## config.mk

```make
export PLATFORM = ihp-sg13g2
export DESIGN_NAME = reset_ctrl
export DESIGN_NICKNAME = d
export VERILOG_FILES = /design/src/rtl/reset_ctrl.sv
export SDC_FILE = /design/constraint.sdc
export NUM_CORES = 1
export LEC_CHECK = 0
export BUFFER_PORTS_ARGS = -buffer_cell sg13g2_buf_2
export CORE_MARGIN = 20
export CORE_UTILIZATION = 40
export CTS_BUF_LIST = sg13g2_buf_4
export DETAILED_ROUTE_END_ITERATION = 7
export HOLD_SLACK_MARGIN = 0.08
export SETUP_SLACK_MARGIN = 0.1
export SLEW_MARGIN = 20
export SYNTH_ARGS = -nofsm -noshare
export SYNTH_HDL_FRONTEND = slang
export SYNTH_SLANG_ARGS = --single-unit
```

## constraint.sdc

```tcl
create_clock -name clk -period 2.6 [get_ports clk]
set_clock_uncertainty 0.15 [all_clocks]
set_input_delay 0.13 -clock clk [delete_from_list [all_inputs] [get_ports clk]]
set_output_delay 0.13 -clock clk [all_outputs]
set_load 0.1 [all_outputs]
```

## src/rtl/reset_ctrl.sv

```systemverilog
// Central SoC reset generator: merges POR, debounced push-button, software and
// watchdog requests into a staged periph/core release with a sticky cause register.
module reset_ctrl #(
    parameter int HOLD_CYCLES     = 16,
    parameter int STAGGER_CYCLES  = 4,
    parameter int DEBOUNCE_CYCLES = 1024
) (
    input  logic       clk,
    input  logic       rst,
    input  logic       btn_n,
    input  logic       sw_rst_req,
    input  logic       wdt_rst_req,
    input  logic       cause_clr,
    output logic       periph_rst_n,
    output logic       core_rst_n,
    output logic       rst_active,
    output logic [3:0] rst_cause
);
    localparam int MAX_HS  = (HOLD_CYCLES > STAGGER_CYCLES) ? HOLD_CYCLES : STAGGER_CYCLES;
    localparam int MAX_CYC = (MAX_HS > DEBOUNCE_CYCLES) ? MAX_HS : DEBOUNCE_CYCLES;
    localparam int CNT_W   = $clog2(MAX_CYC + 1);

    localparam logic [CNT_W-1:0] CNT_ZERO     = {CNT_W{1'b0}};
    localparam logic [CNT_W-1:0] CNT_ONE      = CNT_W'(1);
    localparam logic [CNT_W-1:0] HOLD_LAST    = CNT_W'(HOLD_CYCLES - 1);
    localparam logic [CNT_W-1:0] STAGGER_LAST = CNT_W'(STAGGER_CYCLES - 1);
    localparam logic [CNT_W-1:0] DB_LAST      = CNT_W'(DEBOUNCE_CYCLES - 1);

    typedef enum logic [1:0] {
        ST_HOLD    = 2'd0,
        ST_STAGGER = 2'd1,
        ST_RUN     = 2'd2
    } state_t;

    state_t           state_r, state_s;
    logic [CNT_W-1:0] cnt_r, cnt_s;
    logic             periph_r, periph_s;
    logic             core_r, core_s;
    logic             active_r, active_s;
    logic [3:0]       cause_r, cause_s;
    logic             btn_meta_r, btn_sync_r;
    logic             btn_pressed_r, btn_pressed_s;
    logic [CNT_W-1:0] db_cnt_r, db_cnt_s;
    logic             req_s;
    logic [3:0]       src_s;

    // A clear replaces the sticky bits with this edge's sources; otherwise accumulate
    function automatic logic [3:0] cause_update_f(
        input logic [3:0] cur,
        input logic [3:0] src,
        input logic       clr
    );
        logic [3:0] res;
        if (clr) begin
            res = src;
        end else begin
            res = cur | src;
        end
        return res;
    endfunction

    // Two-flop synchronizer for the asynchronous button
    always_ff @(posedge clk or posedge rst) begin
        if (rst) begin
            btn_meta_r <= 1'b1;
            btn_sync_r <= 1'b1;
        end else begin
            btn_meta_r <= btn_n;
            btn_sync_r <= btn_meta_r;
        end
    end

    // Debounce: flip pressed state after DEBOUNCE_CYCLES consecutive disagreeing samples
    always_comb begin
        btn_pressed_s = btn_pressed_r;
        db_cnt_s      = CNT_ZERO;
        if ((~btn_sync_r) != btn_pressed_r) begin
            if (db_cnt_r == DB_LAST) begin
                btn_pressed_s = ~btn_pressed_r;
                db_cnt_s      = CNT_ZERO;
            end else begin
                btn_pressed_s = btn_pressed_r;
                db_cnt_s      = db_cnt_r + CNT_ONE;
            end
        end else begin
            db_cnt_s = CNT_ZERO;
        end
    end

    // Debounce state registers
    always_ff @(posedge clk or posedge rst) begin
        if (rst) begin
            btn_pressed_r <= 1'b0;
            db_cnt_r      <= CNT_ZERO;
        end else begin
            btn_pressed_r <= btn_pressed_s;
            db_cnt_r      <= db_cnt_s;
        end
    end

    assign req_s = btn_pressed_r | sw_rst_req | wdt_rst_req;
    assign src_s = {wdt_rst_req, sw_rst_req, btn_pressed_r, 1'b0};

    // Sequencer next state; outputs are computed as next register values
    always_comb begin
        state_s  = state_r;
        cnt_s    = cnt_r;
        periph_s = periph_r;
        core_s   = core_r;
        active_s = active_r;
        case (state_r)
            ST_HOLD: begin
                periph_s = 1'b0;
                core_s   = 1'b0;
                active_s = 1'b1;
                if (req_s) begin
                    cnt_s = CNT_ZERO;
                end else if (cnt_r == HOLD_LAST) begin
                    periph_s = 1'b1;
                    cnt_s    = CNT_ZERO;
                    state_s  = ST_STAGGER;
                end else begin
                    cnt_s = cnt_r + CNT_ONE;
                end
            end
            ST_STAGGER: begin
                if (req_s) begin
                    periph_s = 1'b0;
                    cnt_s    = CNT_ZERO;
                    state_s  = ST_HOLD;
                end else if (cnt_r == STAGGER_LAST) begin
                    core_s   = 1'b1;
                    active_s = 1'b0;
                    cnt_s    = CNT_ZERO;
                    state_s  = ST_RUN;
                end else begin
                    cnt_s = cnt_r + CNT_ONE;
                end
            end
            ST_RUN: begin
                if (req_s) begin
                    periph_s = 1'b0;
                    core_s   = 1'b0;
                    active_s = 1'b1;
                    cnt_s    = CNT_ZERO;
                    state_s  = ST_HOLD;
                end else begin
                    cnt_s = CNT_ZERO;
                end
            end
            default: begin
                periph_s = 1'b0;
                core_s   = 1'b0;
                active_s = 1'b1;
                cnt_s    = CNT_ZERO;
                state_s  = ST_HOLD;
            end
        endcase
    end

    // Clear is honoured only once the core is running
    always_comb begin
        cause_s = cause_update_f(cause_r, src_s, cause_clr && (state_r == ST_RUN));
    end

    // Sequencer and reset output registers
    always_ff @(posedge clk or posedge rst) begin
        if (rst) begin
            state_r  <= ST_HOLD;
            cnt_r    <= CNT_ZERO;
            periph_r <= 1'b0;
            core_r   <= 1'b0;
            active_r <= 1'b1;
        end else begin
            state_r  <= state_s;
            cnt_r    <= cnt_s;
            periph_r <= periph_s;
            core_r   <= core_s;
            active_r <= active_s;
        end
    end

    // Sticky cause register
    always_ff @(posedge clk or posedge rst) begin
        if (rst) begin
            cause_r <= 4'b0001;
        end else begin
            cause_r <= cause_s;
        end
    end

    assign periph_rst_n = periph_r;
    assign core_rst_n   = core_r;
    assign rst_active   = active_r;
    assign rst_cause    = cause_r;

    reset_ctrl_chk u_chk (
        .clk          (clk),
        .rst          (rst),
        .periph_rst_n (periph_r),
        .core_rst_n   (core_r),
        .rst_active   (active_r)
    );

endmodule

// Ordering invariants of the staged reset outputs.
module reset_ctrl_chk (
    input logic clk,
    input logic rst,
    input logic periph_rst_n,
    input logic core_rst_n,
    input logic rst_active
);
    a_core_after_periph: assert property (@(posedge clk) disable iff (rst)
        core_rst_n |-> periph_rst_n);

    a_active_tracks_core: assert property (@(posedge clk) disable iff (rst)
        rst_active == ~core_rst_n);
endmodule

```

* Word-level counts from Yosys, hierarchy flattened
Index checks and enable logic that the tools add are counted.
** Operators by class
- Reductions and logical operators :: 6
- Equal/unequal tests :: 13
- Muxes and demuxes :: 25
- Add/subtract/negate cells :: 2
- Bitwise gates (word level) :: 5
** Operators with widths (number)
- $mux W11 :: 6
- $add A11 B1 Y11 const B :: 2
- $pmux W11 S2 :: 1
- $eq A11 B10 Y1 const B :: 1
- $eq A11 B2 Y1 const B :: 1
- $eq A11 B4 Y1 const B :: 1
- $mux W2 :: 5
- $ne A2 B2 Y1 const B :: 5
- $mux W1 :: 8
- $pmux W1 S2 :: 3
- $pmux W2 S3 :: 1
- $mux W4 :: 1
- $or A4 B4 Y4 :: 1
- $reduce_and A4 Y1 :: 1
- $ne A3 B3 Y1 const B :: 1
- $reduce_and A3 Y1 :: 1
- $eq A2 B1 Y1 const B :: 1
- $eq A2 B2 Y1 const B :: 1
- $logic_not A2 Y1 :: 1
- $ne A2 B1 Y1 const B :: 1
- $not A1 Y1 :: 2
- $or A1 B1 Y1 :: 2
- $reduce_and A2 Y1 :: 1
- $reduce_or A2 Y1 :: 1
- 2 further kinds :: 2
** Storage, ports and cells
- Register bits after elaboration :: 34
- Logic and storage cells :: 61
- Bits of input ports :: 6
- Output and inout bits :: 7

* Depth between registers and ports, before layout
Gate-level depths: netlist of run 1.
- Depth in word-level cells :: 4
- Mapped depth :: 5
- Mapped depth without buffers :: 4

* Worst setup path before layout of run 1
No wires, ideal clock.
- Path type :: register to register
- Start :: reg db_cnt_r[1]
- End :: reg btn_pressed_r
- Arrival :: 812 ps
- Required time :: 2332 ps
- Path slack :: 1520 ps
- Stages on the path, launching flop included :: 6
- Cell sequence :: dfrbpq_1 > and4_1 > buf_8 > and2_2 > nand4_1 > mux2_1
** Between the ends
- Cells in the longest elaborated chain, start to end :: 2
** RTL lines
- start: declaration :: line 43 : logic [CNT_W-1:0] db_cnt_r, db_cnt_s;
- start signal: assignment :: line 97 : db_cnt_r <= db_cnt_s;
- $eq A11 B10 Y1 :: line 78 : if (db_cnt_r == DB_LAST) begin
- $reduce_and A2 Y1 (no line)
- end signal: assignment :: line 96 : btn_pressed_r <= btn_pressed_s;
- end: declaration :: line 42 : logic btn_pressed_r, btn_pressed_s;
Every way passes these cells.
A chain may end at the register's enable or synchronous reset.

* Worst setup path in the final report of run 1
- Start :: in sw_rst_req
- End :: reg cnt_r[4]
** Between the ends
- Cells in the longest elaborated chain, start to end :: 4
** RTL lines
- start: declaration :: line 11 : input logic sw_rst_req,
- $or A1 B1 Y1 (*) (2 in series) :: line 101 : assign req_s = btn_pressed_r | sw_rst_req | wdt_rst_req;
- $mux W11, on equally long branches :: line 116, 127
- $pmux W11 S2 (*) :: line 111 : case (state_r)
- net cnt_s[4] :: line 36 : logic [CNT_W-1:0] cnt_r, cnt_s;
- end signal: assignment :: line 176 : cnt_r <= cnt_s;
- end: declaration :: line 36
Mark *: on every way through the listed nets, which the timed path passes. The rest lies on a longest branch.

==> results_tabular.tex, run 1 <==
\begin{tabular}{lr}
\hline
Metric & Value \\
\hline
\multicolumn{2}{l}{\textbf{Run status}} \\
\quad Status & complete, no violations \\
\multicolumn{2}{l}{\textbf{Finish}} \\
\quad Antenna diode count & 0 \\
\quad \# nets final & 181 \\
\quad Layout Area Growth over Synthesis & 14.5\% \\
\quad Count of fill cells added during filler insertion & 384 \\
\quad Commonest non-fill, non-tap cell in the layout & dfrbpq\_1 \\
\quad FF/Latch Area & 1670 µm² \\
\quad Commonest cells after routing, fill and taps aside & 34 x dfrbpq\_1, 22 x nor2\_1, 14 x inv\_1 \\
\quad Layout cell share with drive strength beyond 1 & 0.134 \\
\quad Multi-input combinational cell area & 1000 µm² \\
\multicolumn{2}{l}{\textbf{Worst hold path}} \\
\quad Class of the tightest hold or removal check & reg2reg \\
\quad Source of the worst hold timing path & rst\_cause[0] \\
\multicolumn{2}{l}{\textbf{Clocking}} \\
\quad Clock tree from TritonCTS & built \\
\quad Sinks on Clock Net & 34 \\
\quad Deepest clock path buffer count & 2 \\
\quad Root buffer cell & buf\_4 \\
\quad Resized Gates After CTS & 0 \\
\quad Setup Fix Bufs, Post-CTS & 0 \\
\quad Clock edge transition at the registers on the reported setup and hold paths & about 0.040 ns \\
\quad Total clock buffers created by CTS & 9 \\
\quad Clk Latency, worst-skew pair & 0.21 ns \\
\quad CTS H-tree depth & 3 \\
\multicolumn{2}{l}{\textbf{Floorplan}} \\
\quad Die area & 15100 µm² \\
\quad TAP cells & 0 \\
\quad Effective utilization at floorplan & 0.419 \\
\quad I/O pins & 13 \\
\quad Core area & 6550 µm² \\
\quad DIE WIDTH & about 120 µm \\
\quad Die height & approximately 120 µm \\
\quad Standard-cell row count & 21 \\
\multicolumn{2}{l}{\textbf{Timing}} \\
\quad Final slew viol count & 0 \\
\quad Relative max-transition margin & 0.872 \\
\quad Setup violation total in the final timing report & 0 \\
\quad Setup TNS & 0 ns \\
\quad Fmax achieved & 721 MHz \\
\quad Final critical-path required period & 1.39 ns \\
\quad Portion of the clock cycle consumed by the worst path in the final layout & 0.533 \\
\quad Slew @ Worst Pin & about 0.32 ns \\
\quad RSZ-0062 raised after global routing & false \\
\quad Final hold violation count & 0 \\
\quad Max-fanout violation count & 0 \\
\multicolumn{2}{l}{\textbf{Global route}} \\
\quad Global Route Usage Sum & 0.0368 \\
\quad Antenna violations before repair & 0 \\
\quad Maximum number of pins on one net before global-route repair & 9 \\
\quad Global-route wire length before repair & 6240 µm \\
\quad Total congestion overflow after global routing & 0 \\
\quad Number of global-route vias before repair & 1084 \\
\multicolumn{2}{l}{\textbf{Synth}} \\
\quad Flip-flop and latch count after synthesis & 34 \\
\quad Number of instances in the synthesized netlist & 141 \\
\quad Count of warnings emitted by yosys & 1 \\
\quad Mean Syn Cell Area & 19.5 µm² \\
\quad Netlist Area Pre-Place & 2750 µm² \\
\quad Unique masters post-synth & 25 \\
\quad Part of the Yosys area used for sequential elements & 0.606 \\
\quad Largest cells by area after synthesis & dfrbpq\_1 61\%, nor2\_1 5.8\%, xor2\_1 5.3\%, xnor2\_1 4.8\%, nand2\_1 2.6\% \\
\quad Area share of the leading cell type in the synthesized netlist & 0.606 \\
\quad Biggest area consumer among synthesized cells & dfrbpq\_1 \\
\quad Net count after synthesis & $\sim$150 \\
\multicolumn{2}{l}{\textbf{Critical path}} \\
\quad Worst setup path category & in2reg \\
\quad Bufs and invs on worst path & 3 \\
\quad Crit path arrival time & approximately 1.3 ns \\
\quad Type of destination of the critical path & register \\
\quad CP max-delay cell & dlygate4sd3\_1 \\
\quad Longest individual stage delay on the worst path & roughly 0.37 ns \\
\quad Top cell family by delay on the critical path & buffers and inverters \\
\quad Highest net fanout along the worst path & 7 \\
\quad Critical Path RT & between 2 and 3 ns \\
\quad Setup crit start kind & input port \\
\quad Critical-path cell list & dlygate4sd3\_1, buf\_2, nor3\_1, nand2b\_1, buf\_1, a21oi\_1 \\
\quad Critical Path Source & sw\_rst\_req \\
\quad FF-to-FF Start & state\_r[1] \\
\multicolumn{2}{l}{\textbf{Route}} \\
\quad Vias per Instance & 5.83 \\
\quad Number of iterations in the first detailed-routing pass & 4 \\
\quad WL final & around 3800 µm \\
\quad Antenna violation net count after detailed routing & 0 \\
\quad DRC violation count after routing & 0 \\
\quad Average wire per standard cell & 21.2 µm \\
\quad Metal2 Wirelength & 2230 µm \\
\quad Via count of the routed design & 1044 \\
\quad Detailed-routed wire length on Metal3 & about 1500 µm \\
\quad Starting DRC count in detailed routing & 40 \\
\quad Max Used Layer & Metal4 \\
\quad Routed Metal4 length & 18 µm \\
\multicolumn{2}{l}{\textbf{Placement}} \\
\quad Half-perimeter wire length after detailed placement & 2740 µm \\
\quad Gp weighted congestion & 0.492 \\
\quad Buffers added on ports & 12 \\
\multicolumn{2}{l}{\textbf{Job}} \\
\quad Maximum Capacitance Violations & 0 \\
\multicolumn{2}{l}{\textbf{Power and ir drop}} \\
\quad Power per cell area & 314 nW/µm² \\
\quad Worst voltage drop across the vdd grid & 3.40 mV \\
\quad Leakage power figure & approximately 230 nW \\
\quad Overall power consumption & a little under 1 mW \\
\hline
\end{tabular}
-- metal layers --
| layer | vias to the layer above | track usage |
|---|---|---|
| Metal4 | 0 | 0 |
| Metal1 | 569 | - |
| Metal5 | - | 0 |
| Metal2 | 469 | 0.0943 |
| Metal3 | 6 | 0.0575 |
-- timing repair --
item / 4_1_cts / 5_1_grt
hold buffers: 7 / 0
endpoints found under the hold margin: 8 / 0
setup endpoints to repair: 0 / 0
-- state kept, by name (all words and copies together), names as in the netlist --
register / flops
core_rst_n: 1
btn_meta_r: 1
rst_cause: 4
btn_sync_r: 1
btn_pressed_r: 1
state_r: 2
cnt_r: 11
db_cnt_r: 11
periph_rst_n: 1
rst_active: 1
-- layout make-up --
type	count	share of cell area
repair buffers	26	0.0871
multi-input cells	96	0.318
clock inverters	6	0.0104
clock buffers	9	0.0415
flip-flops and latches	34	0.529
inverters	8	0.0138
-- tightest hold or removal path, stage by stage, from the launching register on --
cell,delay [ns]
dfrbpq_1,0.17
inv_1,0.04
nand2_1,0.04
-- path summary, 6_finish.rpt --
kind                            slack, ns      endpoint  cells after the start
worst min-delay path                 0.13  rst_cause[0]                      2
min in group asynchronous            0.18      cnt_r[6]                      3
max in group asynchronous            1.59  rst_cause[2]                      5
worst min register to register       0.13  rst_cause[0]                      2
worst max register to register       1.31  rst_cause[2]                      4
worst max-delay path                 1.21      cnt_r[4]                      6
-- Yosys cell counts, drive strengths merged --
cell type  count
xnor2          9
inv            8
buf            3
nand3          6
nor2b          2
mux2           1
nor4           1
nor3           9
a21o           5
nand2b         3
xor2          10
nand2         10
a21oi          4
and2           2
and4           3
dfrbpq        34
o21ai          2
nor2          22
or3            1
or4            1
nand4          5
-- logic make-up (layout without fill, tap and decap cells) --
kind of cell | after synthesis | after routing | share of synthesized area
AOI/OAI and AO/OA | 11 | 11 | 0.0429
xor gates and xnor gates | 19 | 19 | 0.100
buffers and inverters | 11 | 49 | 0.0304
DFF | 34 | 34 | 0.606
muxes | 1 | 1 | 0.00660
and+or+nand+nor | 65 | 65 | 0.214
-- power by group --
group          switching [mW]  internal (mW)  total (mW)
clock                   0.120          0.133       0.254
combinational          0.0137         0.0108      0.0245
sequential            0.00428          0.706       0.710
-- stage by stage --
step	area, µm²	setup slack (ns)	hold WS [ns]	instances	util
after global placement	2870	1.40	0.0350	157	0.438
after detailed placement	2870	1.36	0.0386	157	0.438
after floorplan	2750	1.52	0.0308	141	-
after global routing	3150	1.13	0.154	179	0.480
final	3150	1.21	0.132	179	0.480
after CTS	3150	1.24	0.141	179	0.480
Power figures use the tool's default switching activity.
==> run 2, diff against run 1 <==
Settings changed: ABC_AREA set to 1.
Clock period 2.6 ns to 1.15 ns, I/O delays scaled along.
==> run 2 against run 1 <==
  * The flow now finishes with violations (setup timing)
  * Core utilization grew 9.2 points
  * Clock power grew 130%
  * Critical path depth grew 1
  * Setup slack lost 1.2 ns
  * Largest power group unchanged
  * Non-clock buffer count grew 40
  * Highest routed layer unchanged
  * Power grew 130%
  * Final cell count grew 36%
==> results_tabular.tex, run 2 <==
\begin{tabular}{lr}
\hline
Metric & Value \\
\hline
\multicolumn{2}{l}{\textbf{Floorplan}} \\
\quad Die area & 15100 µm² (-0.26\%) \\
\quad Effective utilization at floorplan & 0.418 (-0.00166) \\
\quad TAP cells & 0 (unchanged) \\
\quad Standard-cell row count & 21 (unchanged) \\
\quad Die height & 123 µm (-0.13\%) \\
\quad DIE WIDTH & 123 µm (-0.13\%) \\
\quad Core area & 6550 µm² (unchanged) \\
\quad I/O pins & 13 (unchanged) \\
\multicolumn{2}{l}{\textbf{Run status}} \\
\quad Violated checks & setup timing \\
\quad Status & finished, violations left \\
\multicolumn{2}{l}{\textbf{Timing}} \\
\quad Final Worst Setup Slack & -0.0357 ns (-1.25 ns) \\
\quad Fmax achieved & 843 MHz \\
\quad Final hold violation count & 0 (unchanged) \\
\quad Slew @ Worst Pin & 0.220 ns (-0.0998 ns) \\
\quad Final critical-path required period & 1.19 ns \\
\quad Setup TNS & -0.106 ns (-0.106 ns) \\
\quad RSZ-0062 raised after global routing & true \\
\quad Relative max-transition margin & 0.912 (+0.0398) \\
\quad Setup violation total in the final timing report & 6 (+6) \\
\quad Portion of the clock cycle consumed by the worst path in the final layout & 1.03 \\
\quad Worst hold slack & 0.127 ns (-0.00507 ns) \\
\quad Max-fanout violation count & 0 (unchanged) \\
\quad Final slew viol count & 0 (unchanged) \\
\multicolumn{2}{l}{\textbf{Finish}} \\
\quad \# nets final & 246 (+36\%) \\
\quad Layout Area Growth over Synthesis & 36.8\% \\
\quad Commonest non-fill, non-tap cell in the layout & buf\_1 \\
\quad Non-filler instance count after layout & 244 (+36\%) \\
\quad Antenna diode count & 0 (unchanged) \\
\quad Layout cell share with drive strength beyond 1 & 0.381 (+0.247) \\
\quad Commonest cells after routing, fill and taps aside & 37 x buf\_1, 27 x dfrbpq\_1, 23 x inv\_1 \\
\quad Fraction of the core area covered by cells at the end of the flow & 0.572 (+0.0916) \\
\multicolumn{2}{l}{\textbf{Synth}} \\
\quad Top flip-flop cell by instance count after synthesis & dfrbpq\_1 \\
\quad Unique masters post-synth & 21 (-16\%) \\
\quad Netlist Area Pre-Place & 2740 µm² (-0.40\%) \\
\quad Net count after synthesis & 170 (+16\%) \\
\quad Part of the Yosys area used for sequential elements & 0.608 (+0.00241) \\
\quad Top cells by count, synth & 34 x dfrbpq\_1, 29 x inv\_1, 26 x nor2\_1 \\
\quad Flip-flop and latch count after synthesis & 34 (unchanged) \\
\quad Largest cells by area after synthesis & dfrbpq\_1 61\%, nor2\_1 6.9\%, nor3\_1 6.0\%, inv\_1 5.8\%, nand2\_1 4.8\% \\
\quad Mean Syn Cell Area & 16.7 µm² (-14\%) \\
\quad Number of instances in the synthesized netlist & 164 (+16\%) \\
\quad Count of warnings emitted by yosys & 1 (unchanged) \\
\quad Biggest area consumer among synthesized cells & dfrbpq\_1 \\
\quad Library cell with the highest instance count after synthesis & dfrbpq\_1 \\
\quad Area share of the leading cell type in the synthesized netlist & 0.608 (+0.00241) \\
\multicolumn{2}{l}{\textbf{Route}} \\
\quad Number of iterations in the first detailed-routing pass & 4 (unchanged) \\
\quad Average wire per standard cell & 20.4 µm (-3.7\%) \\
\quad DRC violation count after routing & 0 (unchanged) \\
\quad WL final & 4980 µm (+31\%) \\
\quad Antenna violation net count after detailed routing & 0 (unchanged) \\
\quad Vias per Instance & 5.56 (-4.6\%) \\
\quad Starting DRC count in detailed routing & 58 (+45\%) \\
\quad Via count of the routed design & 1357 (+30\%) \\
\multicolumn{2}{l}{\textbf{Global route}} \\
\quad Routing usage on Metal2 & 0.119 (+0.0247) \\
\quad Number of global-route vias before repair & 1282 (+18\%) \\
\quad GR peak layer & Metal2 \\
\quad Maximum number of pins on one net before global-route repair & 9 (unchanged) \\
\quad Global-route Metal4 utilization & 0 (unchanged) \\
\quad Total congestion overflow after global routing & 0 (unchanged) \\
\quad Global-route wire length before repair & 7550 µm (+21\%) \\
\quad Global Route Metal3 Usage & 0.0660 (+0.00855) \\
\quad Global Route Usage Sum & 0.0446 (+0.00779) \\
\quad Antenna violations before repair & 0 (unchanged) \\
\multicolumn{2}{l}{\textbf{Critical path}} \\
\quad Dominant cell type by count on the critical path & nor3\_2 \\
\quad Longest individual stage delay on the worst path & 0.20 ns (-0.17 ns) \\
\quad Critical Path RT & 1.10 ns (-1.44 ns) \\
\quad Worst setup path category & reg2reg \\
\quad Setup crit start kind & register \\
\quad Slack of the worst reg-to-reg path & -0.04 ns (-1.35 ns) \\
\quad End of the critical path & cnt\_r[9] \\
\quad Critical-path cell list & nand2\_2, nor3\_2, nand4\_1, nor3\_2, buf\_1, o21ai\_1, nor2b\_1 \\
\quad Bufs and invs on worst path & 1 (-2) \\
\quad Highest net fanout along the worst path & 4 (-3) \\
\quad Worst reg2reg path endpoint & cnt\_r[9] \\
\quad CP max-delay cell & dfrbpq\_1 \\
\quad FF-to-FF Start & cnt\_r[1] \\
\quad Number of cells on the worst reg-to-reg path & 7 (+3) \\
\quad Crit path arrival time & 1.14 ns (-0.18 ns) \\
\quad Type of destination of the critical path & register \\
\quad Critical Path Source & cnt\_r[1] \\
\quad Critical path depth & 7 (+1) \\
\quad Top cell family by delay on the critical path & simple AND/OR/NAND/NOR gates \\
\multicolumn{2}{l}{\textbf{Clocking}} \\
\quad Deepest clock path buffer count & 2 (unchanged) \\
\quad Sinks on Clock Net & 34 (unchanged) \\
\quad Clk Latency, worst-skew pair & 0.22 ns (about the same) \\
\quad Total clock buffers created by CTS & 9 (unchanged) \\
\quad Root buffer cell & buf\_4 \\
\quad Clock tree from TritonCTS & built \\
\quad Clock edge transition at the registers on the reported setup and hold paths & 0.04 ns (about the same) \\
\quad CTS H-tree depth & 3 (unchanged) \\
\multicolumn{2}{l}{\textbf{Placement}} \\
\quad \# placed instances & 193 (+23\%) \\
\quad Gp weighted congestion & 0.519 (+5.3\%) \\
\quad Post-placement setup slack & -0.0169 ns (-1.38 ns) \\
\quad Buffers added on ports & 12 (unchanged) \\
\quad Half-perimeter wire length after detailed placement & 3140 µm (+14\%) \\
\multicolumn{2}{l}{\textbf{Power and ir drop}} \\
\quad Power per cell area & 608 nW/µm² (+94\%) \\
\quad Worst voltage drop across the vdd grid & 4.76 mV (+40\%) \\
\quad Leakage power figure & 200 nW (-12\%) \\
\multicolumn{2}{l}{\textbf{Job}} \\
\quad Maximum Capacitance Violations & 0 (unchanged) \\
\multicolumn{2}{l}{\textbf{Worst hold path}} \\
\quad Class of the tightest hold or removal check & reg2reg \\
\hline
\end{tabular}
==> run 2: layout make-up <==
cell class / count / area (µm²)
flip-flops and latches: 34 / 1680
inverters: 30 / 187
multi-input cells: 99 / 1060
clock inverters: 6 / 32.7
clock buffers: 9 / 131
repair buffers: 66 / 655
fillers: 337 / 2810
==> run 2: where the power goes <==
part	switching (mW)	total, mW	internal, mW
Clock	0.285	0.587	0.302
Combinational	0.0465	0.0913	0.0447
Sequential	0.00444	1.60	1.60
Total	0.336	2.28	1.94
==> run 2: per-layer routing <==
layer   wire [µm]  share of wire  vias to the layer above
Metal2       2840           0.57                      619
Metal1          -              -                      713
Metal5          0              0                        -
Metal4         80          0.016                        0
Metal3       2060           0.41                       25
==> run 2: worst min path at each step <==
stage,startpoint,end,slack (ns),depth (start not counted)
after floorplan,btn_n,btn_meta_r,-0.04,1
after global placement,btn_n,btn_meta_r,0.02,2
after detailed placement,btn_n,btn_meta_r,0.02,2
after CTS,sw_rst_req,rst_cause[2],-0.15,2
after global routing,btn_n,btn_meta_r,0.15,3
final,db_cnt_r[10],db_cnt_r[10],0.13,2
==> run 2: kinds of logic after synthesis <==
logic type,Yosys count,synth area share
compound gates,11,0.0424
xor+xnor,1,0.00530
buf+inv,31,0.0630
flops,34,0.608
simple gates,87,0.281
==> run 2: worst register-to-register path: stages, from the launching register on <==
cell	delay (ns)
dfrbpq_1	0.20
nand2_2	0.06
nor3_2	0.09
nand4_1	0.17
nor3_2	0.17
buf_1	0.12
o21ai_1	0.06
nor2b_1	0.05
==> run 2: metrics by stage <==
| stage | total power, mW | cell area [µm²] |
|---|---|---|
| after CTS | 2.27 | 3370 |
| after global placement | 1.67 | 3000 |
| after global routing | 2.35 | 3750 |
| final | 2.28 | 3750 |
| after detailed placement | 1.67 | 3000 |
| after floorplan | 1.65 | 2760 |
==> run 2: repair_timing <==
item	CTS	global route
gates resized for setup	10	50
cloned	0	0
hold buffers	4	2
setup buffers	14	16
pin swaps	8	18
setup endpoints to repair	16	33
endpoints found under the hold margin	12	6
==> run 3, diff against run 2 <==
Settings changed: BUFFER_PORTS_ARGS -buffer_cell sg13g2_buf_2 to -buffer_cell sg13g2_buf_4.
==> run 3 against run 2 <==
  * Power shrank 0.54%
  * Final area fell by 1.4%
  * Critical endpoint is now cnt_r[2]
  * Largest power group unchanged
  * Setup slack better by 0.0017 ns
  * Global-route usage decreased by 0.28 points
  * Register-to-register slack improved by 0.03 ns
  * Sequential share of layout area grew 0.66 points
  * Sequential power barely moved
  * Highest routed layer unchanged
  * Critical path depth rose by 3
  * Flip-flop and latch count is the same
  * Non-clock buffer count shrank 6
  * Worst hold slack improved by 0.0083 ns
  * The run still ends with setup timing unresolved
  * Final cell count fell by 2.5%
==> results_tabular.tex, run 3 (synthesis results as in run 2) <==
\begin{tabular}{lr}
\hline
Metric & Value \\
\hline
\multicolumn{2}{l}{\textbf{Critical path}} \\
\quad Type of destination of the critical path & register \\
\quad Slack of the worst reg-to-reg path & -0.01 ns (+0.03 ns) \\
\quad CP max-delay cell & dlygate4sd3\_1 \\
\quad Setup crit start kind & input port \\
\quad Longest individual stage delay on the worst path & 0.39 ns (+0.19 ns) \\
\quad Critical-path cell list & buf\_4, dlygate4sd3\_1, nor3\_2, inv\_1, nor2\_2, inv\_2, buf\_2, nor2\_1, o21ai\_1, a21oi\_1 \\
\quad FF-to-FF Start & cnt\_r[1] \\
\quad Highest net fanout along the worst path & 8 (+4) \\
\quad Worst reg2reg path endpoint & cnt\_r[9] \\
\quad Critical path depth & 10 (+3) \\
\quad Bufs and invs on worst path & 5 (+4) \\
\quad Critical Path Source & sw\_rst\_req \\
\quad Critical Path RT & 1.10 ns (about the same) \\
\quad Top cell family by delay on the critical path & buffers and inverters \\
\quad Crit path arrival time & 1.13 ns (about the same) \\
\quad Number of cells on the worst reg-to-reg path & 7 (unchanged) \\
\quad End of the critical path & cnt\_r[2] \\
\quad Worst setup path category & in2reg \\
\multicolumn{2}{l}{\textbf{Route}} \\
\quad WL final & 4630 µm (-7.0\%) \\
\quad Average wire per standard cell & 19.5 µm (-4.6\%) \\
\quad Number of iterations in the first detailed-routing pass & 4 (unchanged) \\
\quad Max Used Layer & Metal4 \\
\quad DRC violation count after routing & 0 (unchanged) \\
\quad Vias per Instance & 5.50 (-1.2\%) \\
\quad Starting DRC count in detailed routing & 53 (-8.6\%) \\
\quad Antenna violation net count after detailed routing & 0 (unchanged) \\
\quad Routed Metal4 length & 103 µm (+29\%) \\
\quad Detailed-routed wire length on Metal3 & 1990 µm (-3.3\%) \\
\quad Via count of the routed design & 1308 (-3.6\%) \\
\quad Metal2 Wirelength & 2540 µm (-11\%) \\
\multicolumn{2}{l}{\textbf{Placement}} \\
\quad Half-perimeter wire length after detailed placement & 3070 µm (-2.1\%) \\
\quad Post-placement setup slack & -0.00503 ns (+0.0118 ns) \\
\quad \# placed instances & 193 (unchanged) \\
\quad Gp weighted congestion & 0.517 (-0.25\%) \\
\quad Area after detailed placement & 3060 µm² (+2.2\%) \\
\quad Buffers added on ports & 12 (unchanged) \\
\multicolumn{2}{l}{\textbf{Power and ir drop}} \\
\quad Leakage power figure & 201 nW (+0.42\%) \\
\quad Power per cell area & 613 nW/µm² (+0.82\%) \\
\quad Worst voltage drop across the vdd grid & 4.36 mV (-8.4\%) \\
\multicolumn{2}{l}{\textbf{Timing}} \\
\quad Final critical-path required period & 1.18 ns (-0.00172 ns) \\
\quad Max-fanout violation count & 0 (unchanged) \\
\quad Fmax achieved & 845 MHz (+0.15\%) \\
\quad Portion of the clock cycle consumed by the worst path in the final layout & 1.03 (-0.00150) \\
\quad Setup violation total in the final timing report & 5 (-1) \\
\quad Worst hold slack & 0.135 ns (+0.00831 ns) \\
\quad Final Worst Setup Slack & -0.0340 ns (+0.00172 ns) \\
\quad Slew @ Worst Pin & 0.214 ns (-0.00604 ns) \\
\quad RSZ-0062 raised after global routing & true \\
\quad Final hold violation count & 0 (unchanged) \\
\quad Relative max-transition margin & 0.915 (+0.00241) \\
\quad Final slew viol count & 0 (unchanged) \\
\multicolumn{2}{l}{\textbf{Finish}} \\
\quad Commonest non-fill, non-tap cell in the layout & buf\_1 \\
\quad FF/Latch Area & 1680 µm² (+0.11\%) \\
\quad Count of fill cells added during filler insertion & 355 (+5.3\%) \\
\quad Antenna diode count & 0 (unchanged) \\
\quad Non-filler instance count after layout & 238 (-2.5\%) \\
\quad Fraction of the core area covered by cells at the end of the flow & 0.564 (-0.00775) \\
\quad Layout cell share with drive strength beyond 1 & 0.378 (-0.00300) \\
\quad Layout Area Growth over Synthesis & 35.0\% \\
\quad Multi-input combinational cell area & 1050 µm² (-0.85\%) \\
\quad Finished layout cell area & 3700 µm² (-1.4\%) \\
\quad \# nets final & 240 (-2.4\%) \\
\quad Commonest cells after routing, fill and taps aside & 32 x buf\_1, 26 x dfrbpq\_1, 25 x inv\_1 \\
\multicolumn{2}{l}{\textbf{Floorplan}} \\
\quad DIE WIDTH & 123 µm (unchanged) \\
\quad Effective utilization at floorplan & 0.418 (unchanged) \\
\quad TAP cells & 0 (unchanged) \\
\quad Core area & 6550 µm² (unchanged) \\
\quad Die height & 123 µm (unchanged) \\
\quad I/O pins & 13 (unchanged) \\
\quad Die area & 15100 µm² (unchanged) \\
\quad Standard-cell row count & 21 (unchanged) \\
\multicolumn{2}{l}{\textbf{Clocking}} \\
\quad Deepest clock path buffer count & 2 (unchanged) \\
\quad CTS H-tree depth & 3 (unchanged) \\
\quad Sinks on Clock Net & 34 (unchanged) \\
\quad Clk Latency, worst-skew pair & 0.22 ns (about the same) \\
\quad Root buffer cell & buf\_4 \\
\quad Total clock buffers created by CTS & 9 (unchanged) \\
\quad Clock edge transition at the registers on the reported setup and hold paths & 0.04 ns (about the same) \\
\quad Clock tree from TritonCTS & built \\
\multicolumn{2}{l}{\textbf{Global route}} \\
\quad Global Route Usage Sum & 0.0418 (-0.00279) \\
\quad Maximum number of pins on one net before global-route repair & 9 (unchanged) \\
\quad Total congestion overflow after global routing & 0 (unchanged) \\
\quad Antenna violations before repair & 0 (unchanged) \\
\quad Global-route wire length before repair & 7190 µm (-4.8\%) \\
\quad Number of global-route vias before repair & 1282 (unchanged) \\
\multicolumn{2}{l}{\textbf{Job}} \\
\quad Maximum Capacitance Violations & 0 (unchanged) \\
\multicolumn{2}{l}{\textbf{Worst hold path}} \\
\quad Class of the tightest hold or removal check & reg2reg \\
\multicolumn{2}{l}{\textbf{Run status}} \\
\quad Violated checks & setup timing \\
\quad Status & finished, violations left \\
\hline
\end{tabular}
==> run 3: cell types whose count changed in the layout (fill, tap and decap cells not counted), sizes merged <==
cell,change
buf,-6
==> run 3: layout make-up <==
type | count | area share
multi-input cells | 99 | 0.285
inverters | 30 | 0.0496
clock inverters | 6 | 0.00884
flip-flops and latches | 34 | 0.455
repair buffers | 60 | 0.166
clock buffers | 9 | 0.0353
==> run 3: worst min path at each step <==
stage,startpoint,endpoint,slack (ns),depth (start not counted)
final,db_cnt_r[10],db_cnt_r[10],0.13,2
after global routing,db_cnt_r[10],db_cnt_r[10],0.16,2
after CTS,wdt_rst_req,rst_cause[3],-0.15,2
after detailed placement,btn_n,btn_meta_r,0.03,2
after global placement,btn_n,btn_meta_r,0.03,2
after floorplan,btn_n,btn_meta_r,-0.04,1
==> run 3: report_power, final <==
part           switching (mW)  total [mW]  internal, mW
Combinational          0.0410      0.0760        0.0349
Clock                   0.287       0.590         0.302
Sequential            0.00448        1.60          1.60
Total                   0.333        2.27          1.93
==> run 3: worst register-to-register path, stage delays in order (launching register included) <==
cell and delay [ns]:
dfrbpq_2 0.19, nand2_2 0.06, nor3_2 0.08, nand4_1 0.17
nor3_2 0.17, buf_1 0.11, o21ai_1 0.05, nor2b_1 0.05
==> run 3: per-stage QoR <==
step	TNS (ns)	power, mW
after global routing	-0.722	2.33
after detailed placement	-0.00549	1.67
after global placement	0	1.67
after CTS	0	2.27
after floorplan	-0.0691	1.65
final	-0.0540	2.27
==> run 3: routing by layer <==
layer	up-vias	GRT usage
Metal5	-	0
Metal4	0	0
Metal3	24	0.0681
Metal2	584	0.103
Metal1	700	-
==> run 3: repair_timing <==
action | CTS | global route
gates resized for setup | 20 | 32
pin swaps | 5 | 9
setup endpoints to repair | 16 | 31
hold endpoints to repair | 12 | 4
hold buffers | 4 | 2
setup buffers | 15 | 9
